File: src/rtl/wrapper_ahb_packet_initiator.sv
// wrapper_ahb_packet_initiator
//
// AHB-Lite write initiator for the packet-constructor input window of an
// accelerator wrapper. A wide packet accepted on the valid/ready stream is
// written one 32-bit word per transfer, most-significant word first. Packet
// boundaries are encoded in the address: non-last packets rotate through
// slots 0..S-2, and a last packet always lands in slot S-1.
//
// Optional feature macro: WRAPPER_AHB_INIT_INCR_BURST_EN
//   defined   -> HBURSTM = INCR, first word NONSEQ, remaining words SEQ
//   undefined -> HBURSTM = SINGLE, every word NONSEQ
//
// Ports
//   HCLK, HRESETn         clock, asynchronous active-low reset
//   HADDRM .. HWDATAM     AHB-Lite manager outputs (all registered)
//   HREADYM, HRESPM       AHB-Lite manager inputs
//   data_req              target can take a packet (sampled only when idle)
//   packet_data*          packet stream in (payload, last flag, valid/ready)
//   xfer_error            one-cycle pulse when a packet is dropped on error
module wrapper_ahb_packet_initiator #(
  parameter int          ADDRWIDTH   = 11,
  parameter int          PACKETWIDTH = 512,
  parameter logic [31:0] BASEADDR    = 32'h0000_0000
) (
  input  logic                   HCLK,
  input  logic                   HRESETn,
  output logic [31:0]            HADDRM,
  output logic [1:0]             HTRANSM,
  output logic [2:0]             HSIZEM,
  output logic [2:0]             HBURSTM,
  output logic                   HWRITEM,
  output logic [3:0]             HPROTM,
  output logic [31:0]            HWDATAM,
  input  logic                   HREADYM,
  input  logic                   HRESPM,
  input  logic                   data_req,
  input  logic [PACKETWIDTH-1:0] packet_data,
  input  logic                   packet_data_last,
  input  logic                   packet_data_valid,
  output logic                   packet_data_ready,
  output logic                   xfer_error
);

  localparam int W    = PACKETWIDTH / 32;
  localparam int PB   = PACKETWIDTH / 8;
  localparam int S    = (2 ** ADDRWIDTH) / PB;
  localparam int KW   = (W > 1) ? $clog2(W) : 1;
  localparam int SW   = $clog2(S);
  localparam int PBSH = $clog2(PB);

  localparam logic [KW-1:0] K_LAST    = KW'(W - 1);
  localparam logic [SW-1:0] SLOT_LAST = SW'(S - 1);
  localparam logic [SW-1:0] SLOT_WRAP = SW'(S - 2);

  localparam logic [1:0] TR_IDLE   = 2'b00;
  localparam logic [1:0] TR_NONSEQ = 2'b10;
`ifdef WRAPPER_AHB_INIT_INCR_BURST_EN
  localparam logic [1:0] TR_NEXT   = 2'b11;
  localparam logic [2:0] BURST     = 3'b001;
`else
  localparam logic [1:0] TR_NEXT   = 2'b10;
  localparam logic [2:0] BURST     = 3'b000;
`endif

  typedef enum logic [1:0] {ST_IDLE, ST_ADDR, ST_DATA, ST_ERR} state_t;

  state_t                 state_r;
  logic [PACKETWIDTH-1:0] pkt_r;
  logic [KW-1:0]          k_r;
  logic [SW-1:0]          sp_r;
  logic [SW-1:0]          slot_r;
  logic                   last_r;

  // Byte address of word k inside a given packet slot.
  function automatic logic [31:0] word_addr(input logic [SW-1:0] slot,
                                            input logic [KW-1:0] k);
    return BASEADDR + (32'(slot) << PBSH) + (32'(k) << 2);
  endfunction

  assign HSIZEM = 3'b010;
  assign HPROTM = 4'b0011;

  // Transfer sequencer: handshake, address/data pipeline, error recovery.
  always_ff @(posedge HCLK or negedge HRESETn) begin
    if (!HRESETn) begin
      state_r           <= ST_IDLE;
      HADDRM            <= BASEADDR;
      HTRANSM           <= TR_IDLE;
      HBURSTM           <= 3'b000;
      HWRITEM           <= 1'b0;
      HWDATAM           <= 32'h0000_0000;
      packet_data_ready <= 1'b0;
      xfer_error        <= 1'b0;
      pkt_r             <= {PACKETWIDTH{1'b0}};
      k_r               <= {KW{1'b0}};
      sp_r              <= {SW{1'b0}};
      slot_r            <= {SW{1'b0}};
      last_r            <= 1'b0;
    end else begin
      xfer_error <= 1'b0;
      case (state_r)
        ST_IDLE: begin
          if (packet_data_valid && packet_data_ready) begin
            pkt_r             <= packet_data;
            last_r            <= packet_data_last;
            slot_r            <= packet_data_last ? SLOT_LAST : sp_r;
            k_r               <= {KW{1'b0}};
            HADDRM            <= word_addr(packet_data_last ? SLOT_LAST : sp_r, {KW{1'b0}});
            HTRANSM           <= TR_NONSEQ;
            HWRITEM           <= 1'b1;
            HBURSTM           <= BURST;
            packet_data_ready <= 1'b0;
            state_r           <= ST_ADDR;
          end else begin
            packet_data_ready <= data_req;
          end
        end
        ST_ADDR: begin
          if (HRESPM && !HREADYM) begin
            // First error cycle: cancel the pending address phase.
            HTRANSM <= TR_IDLE;
            HWRITEM <= 1'b0;
            state_r <= ST_ERR;
          end else if (HREADYM) begin
            // Word k accepted: its data phase starts, MS word shifts out first.
            HWDATAM <= pkt_r[PACKETWIDTH-1 -: 32];
            pkt_r   <= pkt_r << 32;
            if (k_r == K_LAST) begin
              HTRANSM <= TR_IDLE;
              HWRITEM <= 1'b0;
              state_r <= ST_DATA;
            end else begin
              k_r     <= k_r + KW'(1);
              HADDRM  <= word_addr(slot_r, k_r + KW'(1));
              HTRANSM <= TR_NEXT;
            end
          end else begin
            state_r <= ST_ADDR;
          end
        end
        ST_DATA: begin
          if (HRESPM && !HREADYM) begin
            state_r <= ST_ERR;
          end else if (HREADYM) begin
            // Packet complete: only now does the slot pointer move.
            if (last_r) begin
              sp_r <= {SW{1'b0}};
            end else if (sp_r == SLOT_WRAP) begin
              sp_r <= {SW{1'b0}};
            end else begin
              sp_r <= sp_r + SW'(1);
            end
            packet_data_ready <= data_req;
            state_r           <= ST_IDLE;
          end else begin
            state_r <= ST_DATA;
          end
        end
        ST_ERR: begin
          if (HREADYM) begin
            xfer_error        <= 1'b1;
            packet_data_ready <= data_req;
            state_r           <= ST_IDLE;
          end else begin
            state_r <= ST_ERR;
          end
        end
        default: begin
          HTRANSM <= TR_IDLE;
          HWRITEM <= 1'b0;
          state_r <= ST_IDLE;
        end
      endcase
    end
  end

endmodule
File: config.mk
export PLATFORM = ihp-sg13g2
export DESIGN_NAME = wrapper_ahb_packet_initiator
export DESIGN_NICKNAME = d
export VERILOG_FILES = /design/src/rtl/wrapper_ahb_packet_initiator.sv
export SDC_FILE = /design/constraint.sdc
export NUM_CORES = 1
export LEC_CHECK = 0
export ABC_AREA = 1
export BUFFER_PORTS_ARGS = -buffer_cell sg13g2_buf_2
export CORE_AREA = 18 18 485 395
export DETAILED_ROUTE_END_ITERATION = 10
export DIE_AREA = 0 0 503 413
export PLACE_DENSITY_LB_ADDON = 0.3
export SYNTH_ARGS = -nofsm -noshare
export SYNTH_HDL_FRONTEND = slang
export SYNTH_SLANG_ARGS = --single-unit
export TNS_END_PERCENT = 5
File: constraint.sdc
create_clock -name HCLK -period 1.1 [get_ports HCLK]
set_input_delay 0.22 -clock HCLK [delete_from_list [all_inputs] [get_ports HCLK]]
set_output_delay 0.22 -clock HCLK [all_outputs]
set_load 0.03 [all_outputs]
==> impl_results.md <==
* Status: finished with violations
* Violated checks: fanout limit, setup timing
* Post-synth top cells: o21ai_1, dfrbpq_1, nand2_1
* Routed Antenna Nets at 0
* Reg-to-reg setup timing slack at -0.09 ns
* Final setup viols at 258
* Syn-to-layout area delta at 33.14%
* Max-cap viol count at 0
* Count leader, synth: o21ai_1
* Crit Path Max Fanout at 7
* Setup CP Type: flop to flop
* Share of the synthesized area in the top cell type at 0.5360
* Static leakage at about 7000 nW
* Pin count of the biggest net entering global routing at 17
* Gr ovfl total at 0
* Die area at 207700 sq um
* Top Ports at ~600
* Fill count at 10750
* Tapcells at 0
* Vias per cell at 5.680
* Worst skew pair latency at 0.34 ns
* # nets final at around 4700
* Register bit total from synthesis at 570
* CTS tree: built
* Mapped Cells at 3115
* Max VDD drop at 25.29 mV
* Yosys top cell by area: dfrbpq_1
* Initial Utilization at 0.2984
* Vias in the first global route at 25760
* Wl on Metal2 at between 60000 and 70000 microns
* Fin crit share at 1.079
* Busiest metal layer after global routing: Metal2
* Yosys warns at 1
* Hold WS at 0.09074 ns
* Critical Path Source Type: flop
* Metal4 WL post-DR at 1691 microns
* Metal3 Use GR at 0.1552
* Inst Count DP at 4070
* Clock Power Share at 0.189
* Metal2 Use GR at 0.1787
* Clock-pin transition on the worst setup and hold timing paths at 0.03 ns
* Metal4 Use GR at 0.0003754
* DP Area at just over 60000 sq um
* Final WS setup at -0.08739 ns
* Final Hold Vio Count at 0
* Combinational share of power at 0.369
* First-pass GRT wire length at between 150000 and 200000 microns
* H-tree levels at 4
* Final Non-Filler Cells at 4227
* Unrepaired setup endpoints after global routing: true
* Sequential area share after synthesis at 0.5360
* Half-perimeter wire length after placement at 113900 microns
* # diodes at 0
* Max Clk Rate at 0.8422 GHz
* WP data arrival at 1.40 ns
* Internal at 74.72 mW
* Yosys cell types at 24
* Synthesized area at 52100 sq um
* Hold WC Path Type: input port to flop
* Measured slew at the worst slew-check pin at 0.3113 ns
* Reg power frac at 0.442
* Vias at around 24000
* WL Metal3 at 69660 microns
* Core area at 174600 sq um
* Setup TNS at -6.929 ns
* Max-fanout violation count at 1
* Final worst path period need at 1.187 ns
* DIE WIDTH at 503 microns
* Relative slew slack at 0.8758
* Critical Path Sink Type: flop
* Sw power at slightly below 30 mW
* Initial antenna violation count at 0
* GP Congestion at 0.5798
* PortBufs at 563
* Sw Share at 0.2823
* Clk buf depth at 3
* Final max-slew violation count at 0
* Worst EP required at 1.31 ns
* GRT Total Usage at 0.08324
* Pwr dens at between 1500 and 2000 nW/um^2
* Drt initial violations at 981
* Final Cell Area at 69360 sq um
* Wirelength per Cell at 33.04 microns
* Share of cells above drive strength 1 at 0.3177
* Main area contributors after synthesis: dfrbpq_1, o21ai_1, nand2_1
* Rows at 99
* Residual DRC at 0
* Final wirelength at 139700 microns
* CTS sink count at 570
* Root buffer cell: buf_16
* Mean Syn Cell Area at 16.72 sq um
* Post-synth top flop: dfrbpq_1
* Total clock buffers created by CTS at 89
* DIE HEIGHT at just over 400 microns
* DRT Pass-1 Iters at 5
* Worst Skew at 0.008703 ns
[per-layer routing]
layer | vias to the layer above | part of all wire
Metal1 | 12940 | -
Metal2 | 10820 | 0.49
Metal3 | 245 | 0.50
Metal4 | 6 | 0.012
Metal5 | - | 0.00095
[cells in the final DEF, fill, tap and decap left out, types with 38 or more instances in the layout]
cell type      Yosys  layout
o21ai_1          940     940
buf_2             27     718
dfrbpq_1         570     568
nand2b_1         404     402
nand2_1          527     377
buf_1            134     191
buf_16            51     174
nand2_2           23     173
buf_8             57     166
inv_1            116     114
a21oi_1           98      95
nor2_1           110      90
buf_4             10      72
dlygate4sd3_1      0      38
[layout make-up]
cell class	count	area, sq um	share of cell area
Clock buffer	98	4445	0.06409
Tie cell	34	246.8	0.003558
Sequential cell	570	27930	0.4027
Timing Repair Buffer	1261	16930	0.2441
Inverter	118	664.1	0.009575
Multi-Input combinational cell	2146	19150	0.2760
[metrics by stage]
stage	power, mW	worst slack [ns]	util
floorplan	66.48	-0.03661	-
global placement	77.42	-0.1824	0.3452
detailed placement	77.89	-0.3603	0.3458
CTS	101.2	-0.1323	0.3861
global route	109.4	-0.1871	0.3972
finish	104.1	-0.08739	0.3972
[sequential cells by signal, indices dropped and copies added (netlist names)]
register,cells
k_r,3
HADDRM,6
state_r,2
HWRITEM,1
packet_data_ready,1
sp_r,5
HWDATAM,32
last_r,1
HTRANSM,1
xfer_error,1
slot_r,5
pkt_r,512
[worst max-delay path, stage by stage, from the launching register on]
cell      delay [ns]
dfrbpq_2        0.20
inv_4           0.03
nand2_2         0.09
buf_8           0.12
buf_16          0.08
buf_16          0.08
buf_16          0.08
buf_16          0.07
buf_8           0.07
o21ai_1         0.14
o21ai_1         0.10
[path summary, 6_finish.rpt]
| path | from | to | cells after the start |
|---|---|---|---|
| max | state_r[1]$_DFFE_PN0P_ | pkt_r[265]$_DFFE_PN0P_ | 10 |
| min | packet_data[74] | pkt_r[74]$_DFFE_PN0P_ | 3 |
| max reg2reg | state_r[1]$_DFFE_PN0P_ | pkt_r[265]$_DFFE_PN0P_ | 10 |
| min reg2reg | pkt_r[44]$_DFFE_PN0P_ | pkt_r[44]$_DFFE_PN0P_ | 2 |
| max in group asynchronous | HRESETn | pkt_r[16]$_DFFE_PN0P_ | 6 |
| min in group asynchronous | HRESETn | pkt_r[155]$_DFFE_PN0P_ | 2 |
[kinds of logic after synthesis]
| group | Yosys count | share of synthesized area |
|---|---|---|
| DFF | 570 | 0.5360 |
| muxes | 13 | 0.004528 |
| buffers and inverters | 397 | 0.1088 |
| AOI/OAI and AO/OA | 1039 | 0.1810 |
| other | 2 | 0.0002786 |
| and+or+nand+nor | 1094 | 0.1694 |
[power by group through the flow]
| stage | combinational [mW] | clock (mW) | sequential, mW |
|---|---|---|---|
| after CTS | 35.2 | 19.8 | 46.1 |
| after detailed placement | 31.7 | 0 | 46.2 |
| final | 38.4 | 19.6 | 46.1 |
| after global placement | 31.2 | 0 | 46.2 |
| after floorplan | 21.4 | 0 | 45.0 |
| after global routing | 42.0 | 20.6 | 46.8 |
[what timing repair did]
action | in CTS | in global routing
endpoints found under the setup margin | 532 | 551
pin swaps | 72 | 113
hold buffers | 38 | 0
setup buffers | 12 | 14
hold endpoints to repair | 38 | 0
resized for setup | 256 | 237
gates cloned | 0 | 0
No activity file was read; power rests on OpenSTA's default activity.
